===== src/rtl/fifo_fwft_adapter_pkg.sv =====
// Shared definitions for the fifo_synch first-word-fall-through read stage.
//   DATA_WIDTH_DEF : default word width, equal to MEMORY_WIDTH of fifo_synch
//   occ_e          : buffer occupancy encodings (EMPTY / ONE / TWO)
//   pending_words  : words buffered plus in flight, minus the word leaving
package fifo_fwft_adapter_pkg;

  localparam int DATA_WIDTH_DEF = 4;

  typedef enum logic [1:0] {
    OCC_EMPTY = 2'd0,
    OCC_ONE   = 2'd1,
    OCC_TWO   = 2'd2
  } occ_e;

  // Evaluated at 3 bits so the subtraction of a popped word cannot wrap.
  function automatic logic [2:0] pending_words(input logic [1:0] occ,
                                               input logic       inflight,
                                               input logic       pop);
    return {1'b0, occ} + {2'b00, inflight} - {2'b00, pop};
  endfunction

endpackage


===== src/rtl/fifo_fwft_adapter_if.sv =====
// Handshake bundle between fifo_synch, the FWFT adapter and the downstream sink.
//   fifo_empty / fifo_rdata / fifo_r_en : pop interface of fifo_synch
//   out_valid / out_ready / out_data    : first-word-fall-through stream
//   occupancy                           : words held in the adapter (0..2)
// Modports: master = adapter side, slave = FIFO/sink side, monitor = observer.
interface fifo_fwft_adapter_if
  import fifo_fwft_adapter_pkg::*;
#(
  parameter int DATA_WIDTH = DATA_WIDTH_DEF
);

  logic                  fifo_empty;
  logic [DATA_WIDTH-1:0] fifo_rdata;
  logic                  fifo_r_en;
  logic                  out_valid;
  logic                  out_ready;
  logic [DATA_WIDTH-1:0] out_data;
  logic [1:0]            occupancy;

  modport master (
    input  fifo_empty, fifo_rdata, out_ready,
    output fifo_r_en, out_valid, out_data, occupancy
  );

  modport slave (
    output fifo_empty, fifo_rdata, out_ready,
    input  fifo_r_en, out_valid, out_data, occupancy
  );

  modport monitor (
    input fifo_empty, fifo_rdata, fifo_r_en, out_valid, out_ready, out_data, occupancy
  );

endinterface


===== src/rtl/fifo_fwft_adapter.sv =====
// FWFT read stage for fifo_synch: prefetches into a 2-entry head/skid buffer so the
// sink sees the head word with no read latency, sustaining 1 word/clk.
// Ports:
//   clk   : single clock, all state on posedge
//   rst_n : synchronous active-low reset; also forces fifo_r_en low
//   bus   : fifo_fwft_adapter_if.master (fifo_empty/fifo_rdata in, fifo_r_en out,
//           out_valid/out_data/occupancy out, out_ready in)
module fifo_fwft_adapter
  import fifo_fwft_adapter_pkg::*;
#(
  parameter int DATA_WIDTH = DATA_WIDTH_DEF
) (
  input  logic                   clk,
  input  logic                   rst_n,
  fifo_fwft_adapter_if.master    bus
);

  occ_e                  occ_r;
  occ_e                  occ_nxt_s;
  logic                  inflight_r;
  logic                  out_valid_r;
  logic [DATA_WIDTH-1:0] head_r;
  logic [DATA_WIDTH-1:0] skid_r;
  logic [DATA_WIDTH-1:0] head_nxt_s;
  logic [DATA_WIDTH-1:0] skid_nxt_s;
  logic                  pop_s;
  logic                  push_s;
  logic                  r_en_s;

  // State register: occupancy, in-flight flag, registered valid and the two slots.
  always_ff @(posedge clk) begin
    if (!rst_n) begin
      occ_r       <= OCC_EMPTY;
      inflight_r  <= 1'b0;
      out_valid_r <= 1'b0;
      head_r      <= {DATA_WIDTH{1'b0}};
      skid_r      <= {DATA_WIDTH{1'b0}};
    end else begin
      occ_r       <= occ_nxt_s;
      inflight_r  <= r_en_s;
      out_valid_r <= (occ_nxt_s != OCC_EMPTY);
      head_r      <= head_nxt_s;
      skid_r      <= skid_nxt_s;
    end
  end

  // Next-state logic: a push is the read data landing one cycle after the r_en.
  always_comb begin
    occ_nxt_s  = occ_r;
    head_nxt_s = head_r;
    skid_nxt_s = skid_r;
    case ({push_s, pop_s})
      2'b10: begin
        case (occ_r)
          OCC_EMPTY: begin
            head_nxt_s = bus.fifo_rdata;
            occ_nxt_s  = OCC_ONE;
          end
          OCC_ONE: begin
            skid_nxt_s = bus.fifo_rdata;
            occ_nxt_s  = OCC_TWO;
          end
          default: occ_nxt_s = occ_r;
        endcase
      end
      2'b01: begin
        case (occ_r)
          OCC_ONE: occ_nxt_s = OCC_EMPTY;
          OCC_TWO: begin
            head_nxt_s = skid_r;
            occ_nxt_s  = OCC_ONE;
          end
          default: occ_nxt_s = occ_r;
        endcase
      end
      2'b11: begin
        // Only reachable in ONE: the incoming word replaces the departing head.
        case (occ_r)
          OCC_ONE: head_nxt_s = bus.fifo_rdata;
          default: occ_nxt_s  = occ_r;
        endcase
      end
      default: occ_nxt_s = occ_r;
    endcase
  end

  // Output logic: the read request looks through this cycle's pop (out_ready path).
  always_comb begin
    pop_s  = out_valid_r & bus.out_ready;
    push_s = inflight_r;
    if (rst_n && !bus.fifo_empty && (pending_words(occ_r, inflight_r, pop_s) < 3'd2)) begin
      r_en_s = 1'b1;
    end else begin
      r_en_s = 1'b0;
    end
  end

  assign bus.fifo_r_en = r_en_s;
  assign bus.out_valid = out_valid_r;
  assign bus.out_data  = head_r;
  assign bus.occupancy = occ_r;

endmodule


===== src/flat_wrapper.sv =====
// flat-port wrapper written by rule: the top's interface ports become plain ports
module fifo_fwft_adapter_flat import fifo_fwft_adapter_pkg::*;
#(
  parameter int DATA_WIDTH = DATA_WIDTH_DEF
)
  (clk, rst_n, bus_fifo_empty, bus_fifo_rdata, bus_out_ready, bus_fifo_r_en, bus_out_valid, bus_out_data, bus_occupancy);
  fifo_fwft_adapter_if #(.DATA_WIDTH(DATA_WIDTH)) bus_i ();
  input  logic clk;
  input  logic rst_n;
  input wire logic [$bits(bus_i.fifo_empty)-1:0] bus_fifo_empty;
  input wire logic [$bits(bus_i.fifo_rdata)-1:0] bus_fifo_rdata;
  input wire logic [$bits(bus_i.out_ready)-1:0] bus_out_ready;
  output wire logic [$bits(bus_i.fifo_r_en)-1:0] bus_fifo_r_en;
  output wire logic [$bits(bus_i.out_valid)-1:0] bus_out_valid;
  output wire logic [$bits(bus_i.out_data)-1:0] bus_out_data;
  output wire logic [$bits(bus_i.occupancy)-1:0] bus_occupancy;
  assign bus_i.fifo_empty = bus_fifo_empty;
  assign bus_i.fifo_rdata = bus_fifo_rdata;
  assign bus_i.out_ready = bus_out_ready;
  assign bus_fifo_r_en = bus_i.fifo_r_en;
  assign bus_out_valid = bus_i.out_valid;
  assign bus_out_data = bus_i.out_data;
  assign bus_occupancy = bus_i.occupancy;
  fifo_fwft_adapter #(.DATA_WIDTH(DATA_WIDTH)) u_core (.clk(clk), .rst_n(rst_n), .bus(bus_i));
endmodule

===== config.mk =====
export PLATFORM = asap7
export DESIGN_NAME = fifo_fwft_adapter_flat
export DESIGN_NICKNAME = d
export VERILOG_FILES = /design/src/rtl/fifo_fwft_adapter_pkg.sv /design/src/rtl/fifo_fwft_adapter_if.sv /design/src/rtl/fifo_fwft_adapter.sv /design/src/flat_wrapper.sv
export SDC_FILE = /design/constraint.sdc
export NUM_CORES = 1
export LEC_CHECK = 0
export BUFFER_PORTS_ARGS = -buffer_cell BUFx2_ASAP7_75t_R
export CAP_MARGIN = 20
export CORE_MARGIN = 1.5
export CORE_UTILIZATION = 58
export CORNER = WC
export CTS_CLUSTER_SIZE = 10
export DETAILED_ROUTE_END_ITERATION = 10
export GPL_TIMING_DRIVEN = 0
export PLACE_DENSITY = 0.86
export SLEW_MARGIN = 25
export SYNTH_ARGS = -nofsm -noshare
export SYNTH_HDL_FRONTEND = slang
export SYNTH_SLANG_ARGS = --single-unit

===== constraint.sdc =====
# times in ps, capacitances in fF
create_clock -name clk -period 770 [get_ports clk]
set_clock_uncertainty 5 [all_clocks]
set_input_delay 115.5 -clock clk [delete_from_list [all_inputs] [get_ports clk]]
set_output_delay 115.5 -clock clk [all_outputs]
set_load 1 [all_outputs]

After elaboration in Yosys (flattened, before gate mapping)

Cells that the tools add are included.
W data, S select, Z words.

Flip-flop bits (word level): 12

Add/sub/neg operators: 2
$lt $le $gt $ge: 1
Equality and inequality tests: 8
Multiplexer cells: 8
Bitwise logic cells: 1
Reduce and logical (&&, ||, !) cells: 8

Operators by type and width:

| cell                 | number |
|---|---|
| $mux W4              | 3 |
| $pmux W2 S2          | 3 |
| $pmux W4 S3          | 1 |
| $eq A2 B2 Y1 const B | 3 |
| $eq A2 B1 Y1 const B | 2 |
| $ne A2 B1 Y1 const B | 2 |
| $reduce_and A4 Y1    | 1 |
| $add A2 B1 Y3        | 1 |
| $lt A3 B2 Y1 const B | 1 |
| $reduce_bool A3 Y1   | 1 |
| $sub A3 B1 Y3        | 1 |
| $logic_and A1 B1 Y1  | 2 |
| $logic_not A2 Y1     | 1 |
| $ne A2 B2 Y1 const B | 1 |
| $reduce_and A2 Y1    | 1 |
| $reduce_bool A2 Y1   | 1 |
| $and A1 B1 Y1        | 1 |
| $logic_not A1 Y1     | 1 |
| $mux W1              | 1 |

Logic depth before layout (Yosys ltp)

Gate-level depths: netlist of run 1.

Depth in word-level cells: 5
Mapped depth: 8

Least setup slack after synthesis of run 1

No wires, ideal clock.

Path kind: register to output
Start: reg u_core.out_valid_r, in the netlist u_core.bus.out_valid
End: out bus_fifo_r_en
Data arrival time: 267.7 ps
Data required time: 649.5 ps
Path slack: 381.8 ps
Stages on the path, launching flop included: 6
Buffers on the path: 0
Cell sequence: DFFHQNx1 -> INVx4 -> AO21x1 -> AO21x1 -> OA21x2 -> AND4x1

Word-level cells in the longest chain between the ends: 5

RTL lines:

| item                   | line                        | RTL |
|---|---|---|
| start, declared        | fifo_fwft_adapter.sv:21     | `logic out_valid_r;` |
| start signal, assigned | fifo_fwft_adapter.sv:41     | `out_valid_r <= (occ_nxt_s != OCC_EMPTY);` |
| $and A1 B1 Y1          | fifo_fwft_adapter.sv:89     | `pop_s = out_valid_r & bus.out_ready;` |
| $sub A3 B1 Y3          | fifo_fwft_adapter_pkg.sv:19 | `return {1'b0, occ} + {2'b00, inflight} - {2'b00, pop};` |
| $lt A3 B2 Y1           | fifo_fwft_adapter.sv:91     | `if (rst_n && !bus.fifo_empty && (pending_words(occ_r, inflight_r, pop_s) < 3'd2)) begin` |
| $logic_and A1 B1 Y1    | fifo_fwft_adapter.sv:91     |  |
| $mux W1                | fifo_fwft_adapter.sv:91     |  |
| end, declared          | flat_wrapper.sv:13          | `output wire logic [$bits(bus_i.fifo_r_en)-1:0] bus_fifo_r_en;` |

No other way between the ends.

Worst setup path in the final report of run 1

Ends and elaborated chain as after synthesis.

==> summary.txt, run 1 <==
Hold path
  • Worst hold path class: in2reg
  • WHS Path Cells: 3

Global routing
  • GRT Residual Overflow: 0
  • Vias in the first global route: 760
  • Largest net degree at the start of global routing: 11
  • First-pass GRT wire length: 304 um
  • M2 Use GR: 0.0973
  • GRT Resource Usage Total: 0.0465
  • M4 usage: 0.0195
  • Grt M3 use: 0.0815
  • GRT Max-Usage Layer: M2

Flow run
  • Max cap viols: 0

STA
  • Max Clk Rate: 2.02 GHz
  • Slew @ Worst Pin: 73.6 ps
  • Slew HR: 0.770
  • Endpoints failing setup: 0
  • Final worst-path setup slack: 275 ps
  • RSZ-0062 raised after global routing: no
  • Final setup TNS: 0 ps
  • Max Transition Viols Final: 0
  • Fin. Hold Viols: 0
  • Final critical-path share of the clock period: 0.643
  • Final Critical Period: 495 ps
  • Worst hold slack: 79.2 ps

Setup path
  • R2r worst-path depth: 7
  • Setup CP Type: reg2out
  • CP Max Fanout: 5
  • CP Cell Sequence: INVx4 > AO21x1 > AO21x1 > OA21x2 > AND4x1 > BUFx2
  • CP max stage cell: DFFHQNx1
  • CP required: 650 ps
  • CP most frequent cell: AO21x1
  • Crit start category: register
  • CP peak stage delay: 107 ps
  • Endpoint class of the critical path: output pin
  • Critical Path AT: around 370 ps

Floorplan
  • Initial Util: 0.609
  • Die height: between 7 and 8 um
  • Die area: 52.3 um2
  • Io pins: 16
  • Die W: 7.23 um
  • CORE AREA: 17.1 um2
  • FP Rows: 15

CTS
  • Reg clk slew, reported paths: 34 ps
  • Clock Path Buffers: 2
  • Hold Buf Count CTS: 0
  • H-tree Lvls: 1
  • CTS sink count: 12
  • Post-CTS Setup Repair Bufs: 0
  • CTS tree: built
  • Root Driver: BUFx2
  • Resize count post-CTS: 0
  • Worst skew pair latency: between 50 and 60 ps
  • Num CTS Buffers: 3

Synth
  • Syn Std Cell Area: about 10 um2
  • Mapped Cells: 85
  • Sequential-to-total area share from yosys stat: 0.337
  • Distinct cells, synth: 22
  • Cell accounting for the most synthesized area: DFFHQNx1
  • Most common cell in the netlist: INVx1
  • Mapped Nets: 93
  • Post-synth top area share: 0.337
  • #FFs+latches synth: 12
  • Async S/R FF share, synth: 0
  • Commonest cells in the netlist: 13 x INVx1, 12 x DFFHQNx1, 10 x AO21x1
  • Avg Cell Area, Syn: 0.122 um2
  • Main synth FF type: DFFHQNx1
  • Yosys warns: 1
  • Top post-synthesis cells by area: DFFHQNx1 34%, OA211x2 10%, BUFx6f 9.8%

Route
  • Number of DRC markers in iteration 0: 26
  • Drt pass-1 iters: 3
  • DR vias: 749
  • Post-route M2 wirelength: 68 um
  • WL final: between 150 and 200 um
  • Routed wire length per instance: around 1.3 um
  • Post-route ant nets: 0
  • Vias/cell: 5.63
  • Routed wl M4: 15 um
  • Remaining DRCs: 0
  • Routed M3 length: 74 um

Finish
  • Layout Nets: 113
  • Area delta synth->final: 21.1%
  • Utilization after layout: 0.737
  • Multi-input gate area: about 4.8 um2
  • Share of cells above drive strength 1: 0.456
  • Diode count: 0
  • Fillers: 103
  • Register area: 3.50 um2
  • Design area: 12.6 um2
  • Non-Filler Instances: 133

Pwr
  • P_int: between 0.02 and 0.025 mW
  • Sw Pwr: a little over 0.009 mW
  • Power Density: 2660 nW/um2
  • Pleak: 184 nW
  • Clock share of power: 0.227
  • Max VDD drop: slightly above 0.001 V
  • Design Power: about 0.033 mW
  • Logic pwr share: 0.280
  • Reg power frac: 0.494
  • Switching share of power: 0.273

Status
  • Status: finished clean

Placed design
  • Detailed placer's ending HPWL: 140 um
  • DP Worst Slack: 321 ps
  • Buffers on Ports: 15
  • Placed inst area: ~12 um2
  • Placed cell count: 130
  • Gpl congestion: 0.499
[logic make-up after synthesis]
| logic type | share of synthesized area |
|---|---|
| AOI/OAI and AO/OA | 0.257 |
| adders and majority gates | 0.0126 |
| buffers and inverters | 0.205 |
| DFF | 0.337 |
| and+or+nand+nor | 0.188 |
[registers in the layout (all words and copies together) (netlist names)]
signal,count
u_core.skid_r,4
u_core.bus.out_valid,1
u_core.inflight_r,1
u_core.bus.occupancy,2
u_core.bus.out_data,4
[layout make-up]
cell class,instances,area share
clock buffer,3,0.0174
inverter,16,0.0650
multi-input combinational,48,0.378
timing repair buffer,15,0.0870
tap,30,0.0696
buffer,9,0.104
sequential,12,0.278
[power by group through the flow]
stage,clock [mW],sequential [mW],combinational (mW)
floorplan,0,0.0170,0.00739
global placement,0,0.0171,0.00930
detailed placement,0,0.0171,0.00940
CTS,0.00776,0.0165,0.00943
global route,0.00836,0.0166,0.00990
finish,0.00758,0.0165,0.00936
[critical path: cells and delay by family (launching register included)]
family          cells  cell delay (ps)
compound gates      3              108
buf+inv             2               53
flops               1              107
simple gates        1               46
[cell usage in the layout (no fill, tap or decap), types with 2 or more instances in the layout]
master	Yosys	final
BUFx6f	7	7
AO21x2	4	4
OR3x1	2	2
BUFx2	0	18
AND4x1	6	6
AO21x1	10	10
DFFHQNx1	12	12
AOI21x1	2	2
AND3x1	2	2
NAND2x1	7	7
INVx1	13	13
OA211x2	9	9
[final timing paths]
kind,from,slack [ps],to
worst max-delay path,u_core.bus.out_valid$_SDFF_PN0_,275,bus_fifo_r_en
worst min-delay path,bus_fifo_empty,79,u_core.inflight_r$_SDFF_PN0_
worst max register to register,u_core.bus.out_valid$_SDFF_PN0_,420,u_core.skid_r[3]$_SDFFE_PN0P_
worst min register to register,u_core.bus.occupancy[1]$_SDFF_PN0_,102,u_core.bus.out_valid$_SDFF_PN0_
[metal layers]
metal  vias to the layer above  share of wire
M1                         321              -
M6                           0              0
M3                          37           0.43
M5                           0          0.070
M7                           -              0
M2                         379           0.40
M4                          12          0.088
Note: power is estimated with default switching activity, not from simulation.
==> run 2: changes to the inputs <==
- ABC_AREA: not set -> 1
- CORE_UTILIZATION: 58 -> 55
- PLACE_DENSITY: 0.86 -> 0.82
- clock period: 770 -> 495 ps (I/O delays scaled with it)
==> summary.txt, run 2 <==
Status
  • Status: finished clean

Route
  • DR vias: 781 (+4.3%)
  • Drt pass-1 iters: 2 (-1)
  • Remaining DRCs: 0 (unchanged)
  • Routed wire length per instance: 1.35 um (+5.1%)
  • WL final: 196 um (+15%)
  • Number of DRC markers in iteration 0: 8 (-69%)
  • Post-route ant nets: 0 (unchanged)
  • Vias/cell: 5.39 (-4.4%)

Setup path
  • Flop2flop setup slack: 151 ps (-269 ps)
  • Critical Path AT: 395 ps (+21 ps)
  • R2r endpoint: u_core.bus.out_data[1]$_SDFFE_PN0P_
  • Worst setup path endpoint: bus_fifo_r_en
  • Setup CP Type: reg2out
  • R2r worst-path depth: 5 (-2)
  • Worst R2R Start: u_core.inflight_r$_SDFF_PN0_
  • Crit start category: register
  • CP required: 416 ps (-234 ps)
  • CP Max Fanout: 8 (+3)
  • Crit path from: u_core.bus.out_valid$_SDFF_PN0_
  • Endpoint class of the critical path: output pin

Pwr
  • Pleak: 164 nW (-11%)
  • Design Power: 0.0554 mW (+66%)
  • Power Density: 3900 nW/um2 (+46%)
  • Max VDD drop: 0.00140 V (+36%)

Global routing
  • Vias in the first global route: 817 (+7.5%)
  • GRT Resource Usage Total: 0.0478 (+0.00132)
  • GRT Residual Overflow: 0 (unchanged)
  • Largest net degree at the start of global routing: 11 (unchanged)
  • First-pass GRT wire length: 351 um (+15%)

Synth
  • Top post-synthesis cells by area: DFFHQNx1 30%, NAND2x1 12%, NAND3x1 9.5%
  • Sequential-to-total area share from yosys stat: 0.296 (-0.0415)
  • Most common cell in the netlist: NAND2x1
  • Distinct cells, synth: 23 (+4.5%)
  • Main synth FF type: DFFHQNx1
  • Async S/R FF share, synth: 0 (unchanged)
  • Mapped Cells: 94 (+11%)
  • Avg Cell Area, Syn: 0.126 um2 (+3.1%)
  • Post-synth top area share: 0.296 (-0.0415)
  • Mapped Nets: 102 (+9.7%)
  • Commonest cells in the netlist: 16 x NAND2x1, 14 x INVx1, 12 x DFFHQNx1
  • #FFs+latches synth: 12 (unchanged)
  • Yosys warns: 1 (unchanged)
  • Syn Std Cell Area: 11.8 um2 (+14%)
  • Cell accounting for the most synthesized area: DFFHQNx1

Finish
  • Diode count: 0 (unchanged)
  • Most frequent cells in the layout: 19 x BUFx2, 16 x NAND2x1, 14 x INVx1
  • Share of cells above drive strength 1: 0.363 (-0.0935)
  • Area delta synth->final: 20.1%
  • Layout Nets: 122 (+8.0%)
  • Commonest non-fill, non-tap cell in the layout: BUFx2

Placed design
  • Gpl congestion: 0.489 (-2.0%)
  • Buffers on Ports: 15 (unchanged)
  • Detailed placer's ending HPWL: 162 um (+16%)

STA
  • Max Clk Rate: 2.11 GHz
  • RSZ-0062 raised after global routing: no
  • Final Critical Period: 475 ps
  • Slew HR: 0.698 (-0.0721)
  • Final critical-path share of the clock period: 0.959
  • Final setup TNS: 0 ps (unchanged)
  • Endpoints failing setup: 0 (unchanged)
  • Fin. Hold Viols: 0 (unchanged)
  • Max Transition Viols Final: 0 (unchanged)
  • Slew @ Worst Pin: 96.7 ps (+23.1 ps)

CTS
  • H-tree Lvls: 1 (unchanged)
  • CTS tree: built
  • Clock Path Buffers: 2 (unchanged)
  • Num CTS Buffers: 3 (unchanged)
  • CTS sink count: 12 (unchanged)
  • Hold Buf Count CTS: 0 (unchanged)
  • Resize count post-CTS: 1 (+1)
  • Post-CTS Setup Repair Bufs: 0 (unchanged)
  • Root Driver: BUFx2
  • Worst skew pair latency: 62 ps (+2 ps)
  • Reg clk slew, reported paths: 37 ps (+3 ps)

Floorplan
  • Initial Util: 0.597 (-0.0115)
  • Die W: 7.64 um (+5.7%)
  • Die height: 7.64 um (+5.7%)
  • CORE AREA: 19.8 um2 (+16%)
  • FP Rows: 16 (+1)
  • Io pins: 16 (unchanged)
  • Die area: 58.4 um2 (+12%)

Flow run
  • Max cap viols: 0 (unchanged)

Hold path
  • Worst hold path class: in2reg
[run 2: cell count changes after synthesis, sizes merged, moves of 2 or more]
| cell | delta |
|---|---|
| AND4 | -6 |
| AO21 | -14 |
| AOI21 | +6 |
| BUF | -5 |
| INV | +3 |
| NAND2 | +9 |
| NAND3 | +8 |
| NOR2 | +5 |
| NOR3 | +2 |
| OA21 | +5 |
| OA211 | -8 |
| OAI21 | +5 |
| OR3 | -2 |
[run 2: routing by layer]
metal / track usage / wire, um
M5: 0.0244 / 11
M6: 0 / 0
M3: 0.0924 / 89
M7: 0 / 0
M2: 0.0920 / 79
M4: 0.0261 / 14
[run 2: worst min-delay path by stage]
stage,start,endpoint,slack [ps],depth (start not counted)
5_1_grt,rst_n,u_core.bus.occupancy[0]$_SDFF_PN0_,27,2
6_report,rst_n,u_core.bus.occupancy[0]$_SDFF_PN0_,31,2
3_5_place_dp,u_core.skid_r[1]$_SDFFE_PN0P_,u_core.skid_r[1]$_SDFFE_PN0P_,98,2
2_1_floorplan,rst_n,u_core.bus.occupancy[0]$_SDFF_PN0_,74,1
3_3_place_gp,u_core.skid_r[0]$_SDFFE_PN0P_,u_core.skid_r[0]$_SDFFE_PN0P_,98,2
4_1_cts,rst_n,u_core.bus.occupancy[0]$_SDFF_PN0_,31,2
[run 2: kinds of logic after synthesis]
logic type	share of synthesized area
XOR/XNOR	0.0135
flip-flops	0.296
AND/OR/NAND/NOR	0.350
AO/OA/AOI/OAI	0.217
buffers and inverters	0.124
[run 2: power by group]
part / total, mW / internal [mW] / switching (mW) / leakage (nW)
logic: 0.0144 / 0.00605 / 0.00818 / 127
registers: 0.0254 / 0.0244 / 0.000986 / 32.0
clock network: 0.0156 / 0.00770 / 0.00794 / 4.71
total: 0.0554 / 0.0381 / 0.0171 / 164
[run 2: per-stage QoR]
stage	setup WS (ps)	hold slack, ps	cells	area (um2)	util
3_5_place_dp	75.3	97.9	141	13.9	0.699
5_1_grt	3.59	27.0	145	14.2	0.717
3_3_place_gp	79.9	97.7	141	13.9	0.699
4_1_cts	17.9	31.1	145	14.2	0.717
6_report	20.4	31.3	145	14.2	0.717
2_1_floorplan	119	74.2	94	11.8	-
[run 2: final cells by class]
cell class / instances / area, um2
inverters: 19 / 1.02
flip-flops and latches: 12 / 3.51
well taps: 32 / 0.933
clock buffers: 4 / 0.335
plain buffers: 4 / 0.452
fillers: 120 / 5.61
repair buffers: 15 / 1.09
multi-input cells: 59 / 6.87
[run 2: critical path, stage by stage, from the launching register on]
cell	delay (ps)
DFFHQNx2	116
INVx6	24
NAND3x2	46
NOR2x1	37
OA21x2	46
AND2x2	33
BUFx2	29
==> run 3: changes to the inputs <==
- CTS_BUF_LIST: not set -> BUFx8_ASAP7_75t_R BUFx16f_ASAP7_75t_R
- REMOVE_ABC_BUFFERS: not set -> 1
==> summary.txt, run 3 (synthesis results as in run 2) <==
Floorplan
  • Die W: 7.64 um (unchanged)
  • Io pins: 16 (unchanged)
  • FP Rows: 16 (unchanged)
  • Initial Util: 0.597 (unchanged)
  • Die area: 58.4 um2 (unchanged)
  • Die height: 7.64 um (unchanged)
  • CORE AREA: 19.8 um2 (unchanged)

STA
  • Final setup TNS: 0 ps (unchanged)
  • Final Critical Period: 480 ps (+5.65 ps)
  • Final critical-path share of the clock period: 0.970 (+0.0114)
  • Slew HR: 0.384 (-0.314)
  • Endpoints failing setup: 0 (unchanged)
  • Fin. Hold Viols: 0 (unchanged)
  • RSZ-0062 raised after global routing: no
  • Max Transition Viols Final: 0 (unchanged)
  • Max Clk Rate: 2.08 GHz (-1.2%)
  • Slew @ Worst Pin: 197 ps (+101 ps)

Hold path
  • Worst hold start: rst_n
  • WHS Path Cells: 2 (unchanged)
  • Worst hold path class: in2reg

Setup path
  • Endpoint class of the critical path: output pin
  • Setup CP Type: reg2out
  • CP Max Fanout: 6 (-2)
  • Crit start category: register
  • Worst R2R Start: u_core.inflight_r$_SDFF_PN0_
  • CP required: 416 ps (about the same)
  • Crit path from: u_core.bus.occupancy[0]$_SDFF_PN0_
  • R2r worst-path depth: 5 (unchanged)
  • Critical Path AT: 401 ps (+6 ps)

Global routing
  • GRT Residual Overflow: 0 (unchanged)
  • First-pass GRT wire length: 327 um (-6.8%)
  • GRT Resource Usage Total: 0.0448 (-0.00305)
  • Largest net degree at the start of global routing: 12 (+1)
  • Vias in the first global route: 786 (-3.8%)

Placed design
  • Gpl congestion: 0.473 (-3.2%)
  • Buffers on Ports: 15 (unchanged)
  • Detailed placer's ending HPWL: 153 um (-5.4%)
  • Placed inst area: 13.4 um2 (-3.3%)
  • Placed cell count: 137 (-2.8%)

CTS
  • CTS tree: built
  • Reg clk slew, reported paths: 18 ps (-18 ps)
  • H-tree Lvls: 1 (unchanged)
  • Root Driver: BUFx8
  • Clock Path Buffers: 2 (unchanged)
  • CTS sink count: 12 (unchanged)
  • Num CTS Buffers: 3 (unchanged)
  • Hold Buf Count CTS: 0 (unchanged)
  • Worst skew pair latency: 61 ps (about the same)

Pwr
  • Pleak: 160 nW (-2.3%)
  • Design Power: 0.0690 mW (+24%)
  • Power Density: 4880 nW/um2 (+25%)
  • Max VDD drop: 0.00218 V (+55%)

Route
  • Post-route ant nets: 0 (unchanged)
  • Routed wire length per instance: 1.38 um (+2.3%)
  • DR vias: 806 (+3.2%)
  • Drt pass-1 iters: 2 (unchanged)
  • Number of DRC markers in iteration 0: 6 (-2)
  • Vias/cell: 5.72 (+6.1%)
  • WL final: 195 um (-0.51%)
  • Remaining DRCs: 0 (unchanged)

Finish
  • Non-Filler Instances: 141 (-2.8%)
  • Fillers: 123 (+2.5%)
  • Diode count: 0 (unchanged)
  • Design area: 14.1 um2 (-0.62%)
  • Share of cells above drive strength 1: 0.339 (-0.0234)
  • Layout Nets: 118 (-3.3%)
  • Area delta synth->final: 19.3%
  • Most frequent cells in the layout: 16 x NAND2x1, 15 x BUFx2, 14 x INVx1
  • Commonest non-fill, non-tap cell in the layout: NAND2x1

Status
  • Status: finished clean

Flow run
  • Max cap viols: 0 (unchanged)
==> run 3: changes by cell type in the layout (fill, tap and decap cells not counted) <==
| cell | delta |
|---|---|
| BUFx2 | -4 |
| BUFx6f | -2 |
| BUFx3 | -1 |
| BUFx4f | -1 |
| BUFx8 | +4 |
==> run 3: worst max-delay path: stages (launching register included) <==
cell and delay (ps):
DFFHQNx1 126, INVx4 35, OAI21x1 24, INVx1 30, NAND2x1 24, OA21x2 42
AND2x2 31, BUFx2 27
==> run 3: metrics by stage <==
| step | util | hold WS [ps] | setup WS, ps |
|---|---|---|---|
| 2_1_floorplan | - | 74.2 | 118 |
| 3_3_place_gp | 0.676 | 97.7 | 80.1 |
| 3_5_place_dp | 0.676 | 98.7 | 72.3 |
| 4_1_cts | 0.712 | 36.7 | 5.58 |
| 5_1_grt | 0.713 | 35.9 | 4.01 |
| 6_report | 0.713 | 36.5 | 14.8 |
==> run 3: area by class of cell <==
cell class	count	area, um2	share of cell area
inverter	19	1.02	0.0722
timing repair buffer	15	1.09	0.0774
clock buffer	4	0.700	0.0495
multi-input combinational	59	6.87	0.486
sequential	12	3.51	0.249
tap	32	0.933	0.0660
==> run 3: worst paths after layout <==
check	end	slack, ps
worst max-delay path	bus_fifo_r_en	15
worst min-delay path	u_core.bus.occupancy[0]$_SDFF_PN0_	37
worst max register to register	u_core.bus.out_data[2]$_SDFFE_PN0P_	154
worst min register to register	u_core.skid_r[2]$_SDFFE_PN0P_	100
==> run 3: power breakdown <==
part	switching [mW]	leakage, nW	internal, mW
Combinational	0.00750	115	0.00553
Sequential	0.00157	32.0	0.0246
Clock	0.00823	13.2	0.0213
==> run 3: repair_timing <==
| item | in CTS | in global routing |
|---|---|---|
| resized for setup | 0 | 1 |
| setup buffers | 0 | 0 |
| setup endpoints to repair | 0 | 1 |
==> run 3: per-layer routing <==
layer / track usage / wire [um]
M2: 0.0803 / 69
M3: 0.0972 / 100
M4: 0.0205 / 18
M5: 0.0194 / 8
M6: 0 / 0
M7: 0 / 0
